===== src/rtl/trace_pkg.sv =====
// Shared definitions for the instruction trace buffer.
//   - trace_state_e : capture FSM encoding, also driven on the 'state' output
//   - *_OFS / *_ofs : bit offsets of each field inside a packed trace entry
//   - entry_width   : total entry width for a given PC/data width and RF address width
// Entry layout, MSB to LSB: {pc, instr, rf_wd, rf_wa, rf_we, mem_we}
package trace_pkg;

    typedef enum logic [1:0] {
        IDLE      = 2'd0,
        ARMED     = 2'd1,
        TRIGGERED = 2'd2,
        DONE      = 2'd3
    } trace_state_e;

    localparam int MEM_WE_OFS = 0;
    localparam int RF_WE_OFS  = 1;
    localparam int RF_WA_OFS  = 2;

    function automatic int rf_wd_ofs(input int reg_aw);
        return 2 + reg_aw;
    endfunction

    function automatic int instr_ofs(input int addr_w, input int reg_aw);
        return 2 + reg_aw + addr_w;
    endfunction

    function automatic int pc_ofs(input int addr_w, input int reg_aw);
        return 2 + reg_aw + 2 * addr_w;
    endfunction

    function automatic int entry_width(input int addr_w, input int reg_aw);
        return 3 * addr_w + reg_aw + 2;
    endfunction

endpackage


===== src/rtl/trace_mem.sv =====
// Trace entry storage: simple dual-port RAM, DEPTH x WIDTH.
// One write port and one registered read port, single clock, no reset
// (contents are don't-care until written).
// Ports:
//   clk_i    clock
//   we_i     write enable, waddr_i/wdata_i written on the rising edge
//   re_i     read enable, rdata_o updated with mem[raddr_i] on the rising edge
module trace_mem #(
    parameter int DEPTH = 16,
    parameter int WIDTH = 102
) (
    input  logic                     clk_i,
    input  logic                     we_i,
    input  logic [$clog2(DEPTH)-1:0] waddr_i,
    input  logic [WIDTH-1:0]         wdata_i,
    input  logic                     re_i,
    input  logic [$clog2(DEPTH)-1:0] raddr_i,
    output logic [WIDTH-1:0]         rdata_o
);

    logic [WIDTH-1:0] mem_q [DEPTH];

    always_ff @(posedge clk_i) begin
        if (we_i) begin
            mem_q[waddr_i] <= wdata_i;
        end
        if (re_i) begin
            rdata_o <= mem_q[raddr_i];
        end
    end

endmodule


===== src/rtl/trace_buffer.sv =====
// Instruction retire trace buffer.
// Captures retired-instruction records around a PC trigger, either
// post-trigger only (mode=0) or with a circular pre-trigger history (mode=1),
// then lets software drain the captured entries oldest first.
// Ports:
//   clk, reset                 clock, asynchronous active-high reset
//   arm, mode, trig_en, trig_pc  start a capture and its configuration
//   retire, pc, instr, rf_we, rf_wa, rf_wd, mem_we  retired-instruction record
//   rd_en                      readout request (honoured in DONE only)
//   rd_valid, rd_data          one entry per accepted request, next cycle
//   count                      number of stored entries
//   state                      FSM state (trace_pkg::trace_state_e)
//   overflow                   sticky: an old entry was overwritten
// Parameters: DEPTH must be a power of two >= 2, POST_TRIG in 0..DEPTH-1.
module trace_buffer
    import trace_pkg::*;
#(
    parameter int ADDR_W    = 32,
    parameter int DEPTH     = 16,
    parameter int POST_TRIG = 8,
    parameter int REG_AW    = 4
) (
    input  logic                          clk,
    input  logic                          reset,
    input  logic                          arm,
    input  logic                          mode,
    input  logic                          trig_en,
    input  logic [ADDR_W-1:0]             trig_pc,
    input  logic                          retire,
    input  logic [ADDR_W-1:0]             pc,
    input  logic [ADDR_W-1:0]             instr,
    input  logic                          rf_we,
    input  logic [REG_AW-1:0]             rf_wa,
    input  logic [ADDR_W-1:0]             rf_wd,
    input  logic                          mem_we,
    input  logic                          rd_en,
    output logic                          rd_valid,
    output logic [3*ADDR_W+REG_AW+1:0]    rd_data,
    output logic [$clog2(DEPTH+1)-1:0]    count,
    output logic [1:0]                    state,
    output logic                          overflow
);

    localparam int ENTRY_W = entry_width(ADDR_W, REG_AW);
    localparam int PTR_W   = $clog2(DEPTH);
    localparam int CNT_W   = $clog2(DEPTH + 1);

    localparam logic [CNT_W-1:0] FULL_CNT  = CNT_W'(DEPTH);
    localparam logic [CNT_W-1:0] POST_LAST = CNT_W'(POST_TRIG);

    trace_state_e       state_q, state_d;
    logic [PTR_W-1:0]   wr_ptr_q, wr_ptr_d;
    logic [PTR_W-1:0]   rd_ptr_q, rd_ptr_d;
    logic [CNT_W-1:0]   count_q, count_d;
    logic [CNT_W-1:0]   post_cnt_q, post_cnt_d;
    logic               overflow_q, overflow_d;
    logic               mode_q, mode_d;
    logic               trig_en_q, trig_en_d;
    logic [ADDR_W-1:0]  trig_pc_q, trig_pc_d;
    logic               rd_valid_q, rd_valid_d;

    logic               wr_en;
    logic               rd_acc;
    logic               trig_hit;
    logic [ENTRY_W-1:0] wr_entry;
    logic [ENTRY_W-1:0] mem_rdata;

    assign wr_entry = {pc, instr, rf_wd, rf_wa, rf_we, mem_we};
    assign trig_hit = retire && (!trig_en_q || (pc == trig_pc_q));

    always_ff @(posedge clk or posedge reset) begin
        if (reset) begin
            state_q    <= IDLE;
            wr_ptr_q   <= '0;
            rd_ptr_q   <= '0;
            count_q    <= '0;
            post_cnt_q <= '0;
            overflow_q <= 1'b0;
            mode_q     <= 1'b0;
            trig_en_q  <= 1'b0;
            trig_pc_q  <= '0;
            rd_valid_q <= 1'b0;
        end else begin
            state_q    <= state_d;
            wr_ptr_q   <= wr_ptr_d;
            rd_ptr_q   <= rd_ptr_d;
            count_q    <= count_d;
            post_cnt_q <= post_cnt_d;
            overflow_q <= overflow_d;
            mode_q     <= mode_d;
            trig_en_q  <= trig_en_d;
            trig_pc_q  <= trig_pc_d;
            rd_valid_q <= rd_valid_d;
        end
    end

    always_comb begin
        state_d    = state_q;
        wr_ptr_d   = wr_ptr_q;
        rd_ptr_d   = rd_ptr_q;
        count_d    = count_q;
        post_cnt_d = post_cnt_q;
        overflow_d = overflow_q;
        mode_d     = mode_q;
        trig_en_d  = trig_en_q;
        trig_pc_d  = trig_pc_q;
        rd_valid_d = 1'b0;
        wr_en      = 1'b0;
        rd_acc     = 1'b0;

        if (arm) begin
            // arm wins over anything else this cycle, including a retire
            state_d    = ARMED;
            wr_ptr_d   = '0;
            rd_ptr_d   = '0;
            count_d    = '0;
            post_cnt_d = '0;
            overflow_d = 1'b0;
            mode_d     = mode;
            trig_en_d  = trig_en;
            trig_pc_d  = trig_pc;
        end else begin
            case (state_q)
                ARMED: begin
                    if (trig_hit) begin
                        wr_en   = 1'b1;
                        state_d = (POST_TRIG == 0) ? DONE : TRIGGERED;
                    end else if (retire && mode_q) begin
                        wr_en = 1'b1;
                    end
                end
                TRIGGERED: begin
                    if (retire) begin
                        wr_en      = 1'b1;
                        post_cnt_d = post_cnt_q + CNT_W'(1);
                        if (post_cnt_d == POST_LAST) begin
                            state_d = DONE;
                        end
                    end
                end
                DONE: begin
                    if (rd_en && (count_q != '0)) begin
                        rd_acc = 1'b1;
                    end
                end
                default: begin
                end
            endcase

            // Writes and reads live in disjoint states, so they never collide.
            if (wr_en) begin
                wr_ptr_d = wr_ptr_q + PTR_W'(1);
                if (count_q == FULL_CNT) begin
                    // full ring: drop the oldest entry to make room
                    rd_ptr_d   = rd_ptr_q + PTR_W'(1);
                    overflow_d = 1'b1;
                end else begin
                    count_d = count_q + CNT_W'(1);
                end
            end

            if (rd_acc) begin
                rd_ptr_d   = rd_ptr_q + PTR_W'(1);
                count_d    = count_q - CNT_W'(1);
                rd_valid_d = 1'b1;
            end
        end
    end

    trace_mem #(
        .DEPTH (DEPTH),
        .WIDTH (ENTRY_W)
    ) u_mem (
        .clk_i   (clk),
        .we_i    (wr_en),
        .waddr_i (wr_ptr_q),
        .wdata_i (wr_entry),
        .re_i    (rd_acc),
        .raddr_i (rd_ptr_q),
        .rdata_o (mem_rdata)
    );

    // The RAM output is not reset, so gate it with rd_valid to give a
    // clean zero whenever no entry is being presented (including in reset).
    assign rd_data  = rd_valid_q ? mem_rdata : '0;
    assign rd_valid = rd_valid_q;
    assign count    = count_q;
    assign state    = state_q;
    assign overflow = overflow_q;

endmodule


===== config.mk =====
export PLATFORM = asap7
export DESIGN_NAME = trace_buffer
export DESIGN_NICKNAME = d
export VERILOG_FILES = /design/src/rtl/trace_pkg.sv /design/src/rtl/trace_mem.sv /design/src/rtl/trace_buffer.sv
export SDC_FILE = /design/constraint.sdc
export NUM_CORES = 1
export LEC_CHECK = 0
export BUFFER_PORTS_ARGS = -buffer_cell BUFx2_ASAP7_75t_R
export CORE_UTILIZATION = 62
export CORNER = BC
export DETAILED_ROUTE_END_ITERATION = 16
export HOLD_SLACK_MARGIN = 2.0
export PLACE_DENSITY = 0.82
export SLEW_MARGIN = 30
export SYNTH_ARGS = -nofsm -noshare
export SYNTH_HDL_FRONTEND = slang
export SYNTH_HIERARCHICAL = 1
export SYNTH_MINIMUM_KEEP_SIZE = 0
export SYNTH_SLANG_ARGS = --single-unit

===== constraint.sdc =====
# times in ps, capacitances in fF
create_clock -name clk -period 510 [get_ports clk]
set_input_delay 102 -clock clk [delete_from_list [all_inputs] [get_ports clk]]
set_output_delay 102 -clock clk [all_outputs]
set_load 2 [all_outputs]

* Word level (Yosys, flattened, before mapping)
Memory sizes are Yosys's and may differ from the RTL's. A register that Yosys moved wholly into a read port is not among the register bits.
Index checks and enable logic that the tools add are counted.
** Storage, ports and cells
- Bits in writable memories :: 1632
- Logic and storage cells :: 80
- Register bits after elaboration :: 56
- Memories :: 1
** Operators by class
- Add/sub/neg operators :: 5
- Equal/unequal tests :: 10
- Reduce and logical (&&, ||, !) cells :: 18
- Muxes and demuxes :: 36
** Memory list
- u_mem.mem_q :: depth 16, width 102, read ports 1, clocked after memory_dff 1, wr ports 1, RTL line trace_mem.sv:21 : logic [WIDTH-1:0] mem_q [DEPTH];
** Operator list (count)
- 102-bit two-way mux :: 1
- 5-bit two-way mux :: 7
- 32-bit equality test :: 1
- 4-bit two-way mux :: 6
- 1-bit two-way mux :: 16
- 5-bit by 1-bit adder with 5-bit output (second input constant) :: 2
- 3-bit inequality test (second input constant) :: 3
- 3-bit nonzero test :: 3
- 4-bit by 1-bit adder with 4-bit output (second input constant) :: 2
- 2-bit two-way mux :: 4
- 2-bit AND reduction :: 4
- 2-bit nonzero test :: 4
- 5-bit by 4-bit equality test with 1-bit output (second input constant) :: 1
- 5-bit equality test (second input constant) :: 1
- 5-bit nonzero test :: 1
- 5-bit by 1-bit subtractor with 5-bit output (second input constant) :: 1
- 2-bit equality test (second input constant) :: 2
- 2-bit one-hot mux with 2 select lines :: 1
- 4-bit AND reduction :: 1
- 1-bit logical AND :: 3
- 3-bit by 2-bit inequality test with 1-bit output (second input constant) :: 1
- 2-bit by 1-bit equality test with 1-bit output (second input constant) :: 1
- 1-bit one-hot mux with 2 select lines :: 1
- 1-bit zero test :: 1
- 1-bit logical OR :: 1

* Longest topological paths before layout
Gate-level depths: netlist (run 1).
- Word-level depth :: 9
- Gate-level depth with buffers :: 15
- Mapped depth without buffers :: 10

* Modules after synthesis
Netlist (run 1), hierarchy kept.
** By module, submodules not included
- trace_mem :: instances 1, cells each 8447, area each 1091.036 um2, sequential area each 505.634 um2
- trace_buffer :: instances 1, cells each 419, area each 58.364 um2, sequential area each 21.228 um2

* Worst setup path before layout (run 1)
No wires, ideal clock.
- Path type :: input-to-reg
- From :: input pc[6]
- To :: memory u_mem.mem_q[13][43]
- Arrival :: 388.0 ps
- Library setup time :: 7.8 ps
- Stages :: 14
- Required time :: 502.2 ps
- Slack :: 114.2 ps
- Cell sequence :: XOR2x2 > AND4x1 > AND4x1 > AO21x1 > BUFx6f > BUFx12f > AND3x1 > AND3x1 > AND3x1 > BUFx2 > BUFx2 > BUFx2 > NOR2x1 > AO21x1
** Between the ends
- Word-level cells in the longest chain between the ends :: 9
** RTL lines
- start, declared :: RTL line trace_buffer.sv:30 : input logic [ADDR_W-1:0] pc,
- 32-bit equality test :: RTL line trace_buffer.sv:69 : assign trig_hit = retire && (!trig_en_q || (pc == trig_pc_q));
- 1-bit logical OR :: RTL line trace_buffer.sv:69
- 1-bit logical AND :: RTL line trace_buffer.sv:69
- 1-bit two-way mux :: RTL line trace_buffer.sv:125 : if (trig_hit) begin
- 1-bit one-hot mux with 2 select lines :: RTL line trace_buffer.sv:123 : case (state_q)
- 1-bit two-way mux (2 in a row) :: RTL line trace_buffer.sv:111 : if (arm) begin
- named net wr_en :: RTL line trace_buffer.sv:62 : logic wr_en;
- 1-bit two-way mux :: RTL line trace_mem.sv:24 : if (we_i) begin
- 1-bit two-way mux (implied by the code) :: RTL line trace_mem.sv:25 : mem_q[waddr_i] <= wdata_i;
- end, declared :: RTL line trace_mem.sv:21
The timed path passes the listed nets, and every way through them passes these cells. The select of a mux whose other input is x is not followed.

* Worst setup path after layout (run 1)
- From :: register rd_valid_q (netlist: rd_valid)
- To :: output rd_data[30]
** Between the ends
- Word-level cells in the longest chain between the ends :: 1
** RTL lines
- start, declared :: RTL line trace_buffer.sv:60 : logic rd_valid_q, rd_valid_d;
- start signal, assigned :: RTL line trace_buffer.sv:93 : rd_valid_q <= rd_valid_d;
- 102-bit two-way mux :: RTL line trace_buffer.sv:185 : assign rd_data = rd_valid_q ? mem_rdata : '0;
- end, declared :: RTL line trace_buffer.sv:38 : output logic [3*ADDR_W+REG_AW+1:0] rd_data,
Every way passes these cells.

==> metrics, run 1 <==
outcome complete, no violations; port bufs 251; clk slew on worst S/H paths 16 ps; Residual DRC 0; Reg-to-Reg End u_mem/mem_q[0][28]; Synth warnings 33; Clk pwr share between 30% and 40%; CP required 408 ps; RePlAce Congestion between 0.5 and 0.6; Layout area overhead 4.87%; placed cell areas 1150 µm²; Pint 0.0103 W; H-Tree Depth 3; post_cts resized 0; RSZ-0062 raised after global routing no; FFs w/ async S/R, synth 3.13%; setup violators final 0; final number of hold-violating endpoints 0; DR vias 75800; CP endpoint rd_data[30]; CTS root buf BUFx16f; Filler cells slightly below 9000; post-route ant nets 0; post-route cell area between 1000 and 1500 µm²; pre-CTS setup slack 57.5 ps; Pleak 795 nW; leading area contributor after synthesis DFFHQNx1; Tcrit/Tclk final between 70 and 80%; largest net degree at the start of global routing 119; Post-Synthesis Cells just under 9000; Max Transition Viols Final 0; number of global-route vias before repair ~68000; sequential-to-total area share from yosys stat 45.8%; Clock Latency Late Sink 82 ps; Logic pwr share a little under a fifth; initial DRC count ~2100; HPWL Detailed 15.0 mm; share of cells above drive strength 1 17.9%; hold buffer count at cts 0; num ports 252; worst slew pin tran 317 ps; Nets 8863; CTS Sinks about 1800; Max-Slew Margin vs Limit 0.997%; CTS tree done; Die H 45.1 µm; Main synth FF type DFFHQNx1; most frequent cell after synthesis DFFHQNx1; Avg Synthesized Cell Area 0.130 µm²; Via-to-Cell Ratio 8.25; # Post-CTS Setup Buffers 0; Sw Pwr about 0.0037 W; first-pass iteration count of the detailed router 5; Avg WL per Cell ~2.7 µm; Critical Path Start rd_valid; Post-Route Setup TNS 0 ps; r2r setup slk 118 ps; Peak VDD IR 0.00632 V; WS Path Type reg2out; hold crit path type in2reg; skew final 12.0 ps; achievable frequency around 2500 MHz; top cells by count, synth DFFHQNx1, AO21x1, NOR2x1; GRT Total Usage 14.0%; Worst Slack Setup Final roughly 100 ps; maximum clock insertion buffer count 3; Yosys reg bits around 1800; CTS buffer count 89; detailed-route wire length 24.5 mm; crit end category primary output; Worst Path Arrival 304 ps; Congestion Overflow GR 0; min Tclk post-route 406 ps; first-pass GRT wire length 37.2 mm; Cell variety after synth 39; Core ar. 1850 µm²; Site Rows 159; Synth top area share 44.0%; Worst setup SP type register; Synth Cell Area approximately 1100 µm²; Max Cap Viol 0; critical path fanouts, max 48; Reg2Reg Launch Point trig_pc_q[8]; Tot Pwr 0.0139 W; r2r worst-path depth 10; PwrDens about 12000 nW/µm²; Die ar. 2030 µm²; largest cells by area after synthesis DFFHQNx1, AO21x1, NOR2x1, NAND2x1, OA211x2; net switching fraction of the power 26.3%; Initial Utilization between 60 and 70%; ant diodes 0; part of the power in registers 46.5%; Die Width 45.1 µm
-- registers in the layout (all words and copies together), names as in the netlist --
name           flops
overflow           1
mode_q             1
post_cnt_q         5
u_mem/rdata_o    102
rd_valid           1
state              2
count              5
wr_ptr_q           4
trig_en_q          1
u_mem/mem_q     1632
trig_pc_q         32
rd_ptr_q           4
-- cells by family (layout without fill, tap and decap cells) --
family                   Yosys count  in the layout  synth area share, %
adder cells (fa/ha/maj)            2              2               0.0355
buffers and inverters           1333           1205                 7.29
AND/OR/NAND/NOR                 3276           3276                 25.2
AO/OA/AOI/OAI                   2426           2426                 21.0
other                              1             56              0.00381
flip-flops                      1790           1790                 45.8
XOR/XNOR                          38             38                0.567
-- through the flow --
stage	util [%]	cells	hold WS, ps
2_1_floorplan	-	8921	40.5
3_3_place_gp	62.4	9020	42.2
3_5_place_dp	62.4	9021	44.1
4_1_cts	65.2	9185	14.1
5_1_grt	65.3	9191	20.8
6_report	65.3	9191	32.8
-- power groups by stage --
stage	Combinational, W	Sequential, W	Clock (W)
floorplan	0.00231	0.00663	0
global placement	0.00256	0.00666	0
detailed placement	0.00259	0.00666	0
CTS	0.00260	0.00648	0.00482
global route	0.00274	0.00649	0.00497
finish	0.00264	0.00647	0.00482
-- layout make-up --
| cell class | instances | area, µm² | area share, % |
|---|---|---|---|
| inverters | 545 | 24.1 | 2.00 |
| clock inverters | 23 | 2.57 | 0.213 |
| clock buffers | 141 | 49.6 | 4.11 |
| multi-input cells | 5742 | 540 | 44.8 |
| well taps | 398 | 11.6 | 0.963 |
| tie cells | 56 | 2.45 | 0.203 |
| repair buffers | 496 | 47.8 | 3.96 |
| flip-flops and latches | 1790 | 527 | 43.7 |
-- per-layer routing --
layer / up-vias / wire, µm / global-route usage, %
M7: - / 0 / 0
M5: 2 / 529 / 2.32
M6: 0 / 0 / 0
M3: 5059 / 11800 / 28.4
M1: 29000 / - / -
M4: 343 / 2920 / 2.62
M2: 41400 / 9270 / 34.8
-- how the worst min path moves through the flow --
| stage | endpoint | slack, ps | startpoint | depth (start not counted) |
|---|---|---|---|---|
| floorplan | wr_ptr_q[2] | 41 | wr_ptr_q[2] | 1 |
| global placement | wr_ptr_q[2] | 42 | wr_ptr_q[2] | 1 |
| detailed placement | wr_ptr_q[2] | 44 | wr_ptr_q[2] | 1 |
| CTS | trig_pc_q[2] | 14 | trig_pc[2] | 2 |
| global route | trig_pc_q[4] | 21 | trig_pc[4] | 2 |
| finish | mode_q | 33 | mode | 2 |
-- critical path: stages (launching register included) --
cell         delay [ps]
DFFASRHQNx1          43
INVx2                40
BUFx3                44
AND2x2               34
BUFx2                16
-- cells in the final DEF, fill, tap and decap left out, types with 12 or more instances in the layout --
master	Yosys	routed
AND3x1	19	16
INVx1	541	539
AND2x2	123	111
BUFx2	713	264
OA21x2	37	37
BUFx16f	0	16
INVx3	1	14
DFFASRHQNx1	56	56
OA211x2	511	511
DFFHQNx1	1734	1734
OR4x1	208	208
NOR2x1	1637	1635
BUFx3	43	138
AO21x1	1642	1642
NAND2x1	1263	1261
BUFx12	0	12
AO33x2	204	204
BUFx6f	8	98
BUFx24	0	97
TIEHIx1	1	56
XOR2x1	29	29
(Power assumes the default switching activity.)
==> inputs of run 2 (changes only) <==
- ABC_AREA: unset -> 1
- CORE_UTILIZATION: 62 -> 63
- PLACE_DENSITY: 0.82 -> 0.83
- clock period: 510 -> 410 ps (I/O delays scaled with it)
==> run 2 against run 1 <==
First-iteration DRC count fell by 12%. Clock power rose by 24%. Register-to-register slack got worse by 96 ps. Core utilization rose by 1.6 points. Global-route usage rose by 0.90 points. Design area rose by 15%. Sequential share of layout area fell by 5.6 points. Worst hold slack got worse by 14 ps. Non-clock buffer count rose by 215. Clock skew rose by 1.5 ps. Total power rose by 34%. Final cell count rose by 23%. Critical path type unchanged. Critical endpoint is now rd_data[101]. Largest cell class unchanged.
==> metrics, run 2 <==
largest family of logic cells by synthesized area compound AO/OA/AOI/OAI gates (was simple AND/OR/NAND/NOR gates); Sw Pwr 0.00558 W (was 0.00367 W); sequential-to-total area share from yosys stat 40.2% (was 45.8%); RePlAce Congestion 0.571 (was 0.564); worst slew pin tran 294 ps (was 317 ps); H-Tree Depth 3 (unchanged); Buf/Inv on CP 3 (unchanged); Worst Slack Setup Final 20.9 ps (was 104 ps); min Tclk post-route 389 ps; setup violators final 0 (unchanged); Cell variety after synth 36 (was 39); Avg WL per Cell 2.53 µm (was 2.67 µm); crit end category primary output (unchanged); slowest stage delay, CP 48 ps (was 44 ps); Worst setup SP type register (unchanged); Synth top area share 38.6% (was 44.0%); final number of hold-violating endpoints 0 (unchanged); post-synthesis xor/xnor area fraction 0.725% (was 0.567%); Tcrit/Tclk final 94.9%; skew final 13.5 ps (was 12.0 ps); Pint 0.0130 W (was 0.0103 W); Residual DRC 0 (unchanged); WS Path Type reg2out (unchanged); top cells by count, synth DFFHQNx1, NOR2x1, NAND2x1 (was DFFHQNx1, AO21x1, NOR2x1); Congestion Overflow GR 0 (unchanged); largest net degree at the start of global routing 82 (was 119); num ports 252 (unchanged); GRT Total Usage 14.9% (was 14.0%); Worst Path Arrival 307 ps (was 304 ps); Layout area overhead 5.56% (was 4.87%); RSZ-0062 raised after global routing no (unchanged); CP max stage cell BUFx3 (unchanged); most frequent cell after synthesis DFFHQNx1 (unchanged); simple-gate share of the synthesized area 22.2% (was 25.2%); Top reg by flops u_mem/mem_q (unchanged); Clk pwr share 32.1% (was 34.6%); worst hold path depth 2 (unchanged); Yosys reg bits 1790 (unchanged); share of cells above drive strength 1 14.3% (was 17.9%); detailed-route wire length 28.7 mm (was 24.5 mm); number of global-route vias before repair 80800 (was 68400); Clock Latency Late Sink 86 ps (was 82 ps); Post-Synthesis Cells 10800 (was 8866); part of the power in registers 43.4% (was 46.5%); ant diodes 0 (unchanged); hold crit path type in2reg (unchanged); delay-heaviest family, CP buffers and inverters (unchanged); port bufs 251 (unchanged); CTS tree done (unchanged); Avg Synthesized Cell Area 0.121 µm² (was 0.130 µm²); CTS root buf BUFx16f (unchanged); placed cell areas 1330 µm² (was 1150 µm²); Synth Cell Area 1310 µm² (was 1150 µm²); first-pass GRT wire length 43.5 mm (was 37.2 mm); Die H 47.6 µm (was 45.1 µm); r2r worst-path depth 13 (was 10); FFs w/ async S/R, synth 3.13% (unchanged); CTS buffer count 90 (was 89); outcome complete, no violations (unchanged); Pleak 913 nW (was 795 nW); Die Width 47.6 µm (was 45.1 µm); GR peak layer M2 (unchanged); post-synthesis adder-cell area fraction 0.0312% (was 0.0355%); Via-to-Cell Ratio 7.79 (was 8.25); CP required 328 ps (was 408 ps); Logic pwr share 24.5% (was 18.9%); routing usage on M3 32.8% (was 28.4%); Core ar. 2060 µm² (was 1850 µm²); most frequent cells in the layout DFFHQNx1, NOR2x1, NAND2x1, AO21x1, INVx1 (was DFFHQNx1, AO21x1, NOR2x1, NAND2x1, INVx1); Main synth FF type DFFHQNx1 (unchanged); post-route ant nets 0 (unchanged); PwrDens 13500 nW/µm² (was 11600 nW/µm²); initial DRC count 1852 (was 2095); largest cells by area after synthesis DFFHQNx1, NOR2x1, NAND2x1, AO21x1, AOI21x1 (was DFFHQNx1, AO21x1, NOR2x1, NAND2x1, OA211x2); Crit path depth 4 (unchanged); post-synthesis compound-gate area fraction 26.8% (was 21.0%); net switching fraction of the power 30.0% (was 26.3%); Max Cap Viol 0 (unchanged); post-route cell area 1380 µm² (was 1210 µm²); critical path fanouts, max 46 (was 48); Site Rows 168 (was 159); HPWL Detailed 19.1 mm (was 15.0 mm); Die ar. 2270 µm² (was 2030 µm²); Initial Utilization 63.4% (was 62.3%); max reg flops 1632 (unchanged); maximum clock insertion buffer count 3 (unchanged); DR vias 88300 (was 75800); Synth warnings 33 (unchanged); Regs by FF count u_mem/mem_q x1632, u_mem/rdata_o x102, trig_pc_q x32 (unchanged); Filler cells 10200 (was 8775); worst hold slack 19.0 ps (was 32.8 ps); # Post-CTS Setup Buffers 0 (unchanged); GR Util M2 34.1% (was 34.8%); M4 global-route usage 2.58% (was 2.62%); CTS Sinks 1790 (unchanged); achievable frequency 2570 MHz; first-pass iteration count of the detailed router 4 (was 5); leading area contributor after synthesis DFFHQNx1 (unchanged); commonest non-fill, non-tap cell in the layout DFFHQNx1 (unchanged); Peak VDD IR 0.00594 V (was 0.00632 V); pre-CTS setup slack 5.59 ps (was 57.5 ps); Post-Route Setup TNS 0 ps (unchanged); Max-Slew Margin vs Limit 8.06% (was 0.997%); Nets 11000 (was 8863); Tot Pwr 0.0186 W (was 0.0139 W); Max Transition Viols Final 0 (unchanged); clk slew on worst S/H paths 19 ps (was 16 ps); critical path cell sequence INVx3 > BUFx3 > AND2x2 > BUFx2 (was INVx2 > BUFx3 > AND2x2 > BUFx2)
-- run 2: cell count changes after synthesis, moves of 170 or more --
| cell | change |
|---|---|
| OA211x2 | -510 |
| NAND2x1 | +312 |
| OAI21x1 | +323 |
| OA21x2 | +459 |
| OR4x1 | -208 |
| AOI211x1 | +200 |
| AO21x1 | -170 |
| AOI21x1 | +833 |
| AO33x2 | -204 |
| BUFx3 | +181 |
| INVx1 | +928 |
-- run 2: stage by stage --
stage | utilization, % | instances
after floorplan | - | 10900
after global routing | 67.0 | 11300
after global placement | 64.2 | 11100
final | 67.0 | 11300
after detailed placement | 64.2 | 11100
after CTS | 66.9 | 11300
-- run 2: what timing repair did --
item	4_1_cts	5_1_grt
hold buffers	67	0
endpoints found under the setup margin	0	38
hold endpoints to repair	103	0
gates resized for setup	0	1
-- run 2: layer usage --
| layer | vias up | wire [µm] |
|---|---|---|
| M1 | 33700 | - |
| M2 | 48700 | 9850 |
| M3 | 5500 | 14800 |
| M4 | 420 | 3360 |
| M5 | 4 | 612 |
| M6 | 0 | 3 |
| M7 | - | 0 |
-- run 2: worst paths after layout --
| kind | startpoint | endpoint | slack, ps |
|---|---|---|---|
| worst max-delay path | rd_valid | rd_data[101] | 21 |
| min in group asynchronous | reset | trig_pc_q[5] | 37 |
| worst max register to register | trig_pc_q[11] | u_mem/mem_q[10][24] | 22 |
| max in group asynchronous | reset | wr_ptr_q[0] | 330 |
| worst min register to register | u_mem/rdata_o[41] | u_mem/rdata_o[41] | 43 |
| worst min-delay path | instr[10] | u_mem/mem_q[0][48] | 19 |
-- run 2: power groups by stage --
stage	logic (W)	registers [W]	clock network (W)
floorplan	0.00397	0.00829	0
global placement	0.00445	0.00832	0
detailed placement	0.00449	0.00832	0
CTS	0.00453	0.00810	0.00596
global route	0.00475	0.00811	0.00614
finish	0.00457	0.00809	0.00597
-- run 2: layout make-up --
| type | count | area [µm²] | area share (%) |
|---|---|---|---|
| Clock inverter | 17 | 1.66 | 0.120 |
| Sequential cell | 1790 | 527 | 38.1 |
| Tie cell | 56 | 2.45 | 0.177 |
| Tap cell | 421 | 12.3 | 0.888 |
| Inverter | 1475 | 65.3 | 4.73 |
| Multi-Input combinational cell | 6722 | 654 | 47.3 |
| Timing Repair Buffer | 711 | 71.0 | 5.14 |
| Clock buffer | 147 | 49.4 | 3.57 |
-- run 2: cells by family (layout without fill, tap and decap cells) --
kind of cell | after synthesis | count (layout)
other | 1 | 56
DFF | 1790 | 1790
and+or+nand+nor | 3320 | 3320
AOI/OAI and AO/OA | 3343 | 3343
xor gates and xnor gates | 57 | 57
adders and majority gates | 2 | 2
buffers and inverters | 2313 | 2350
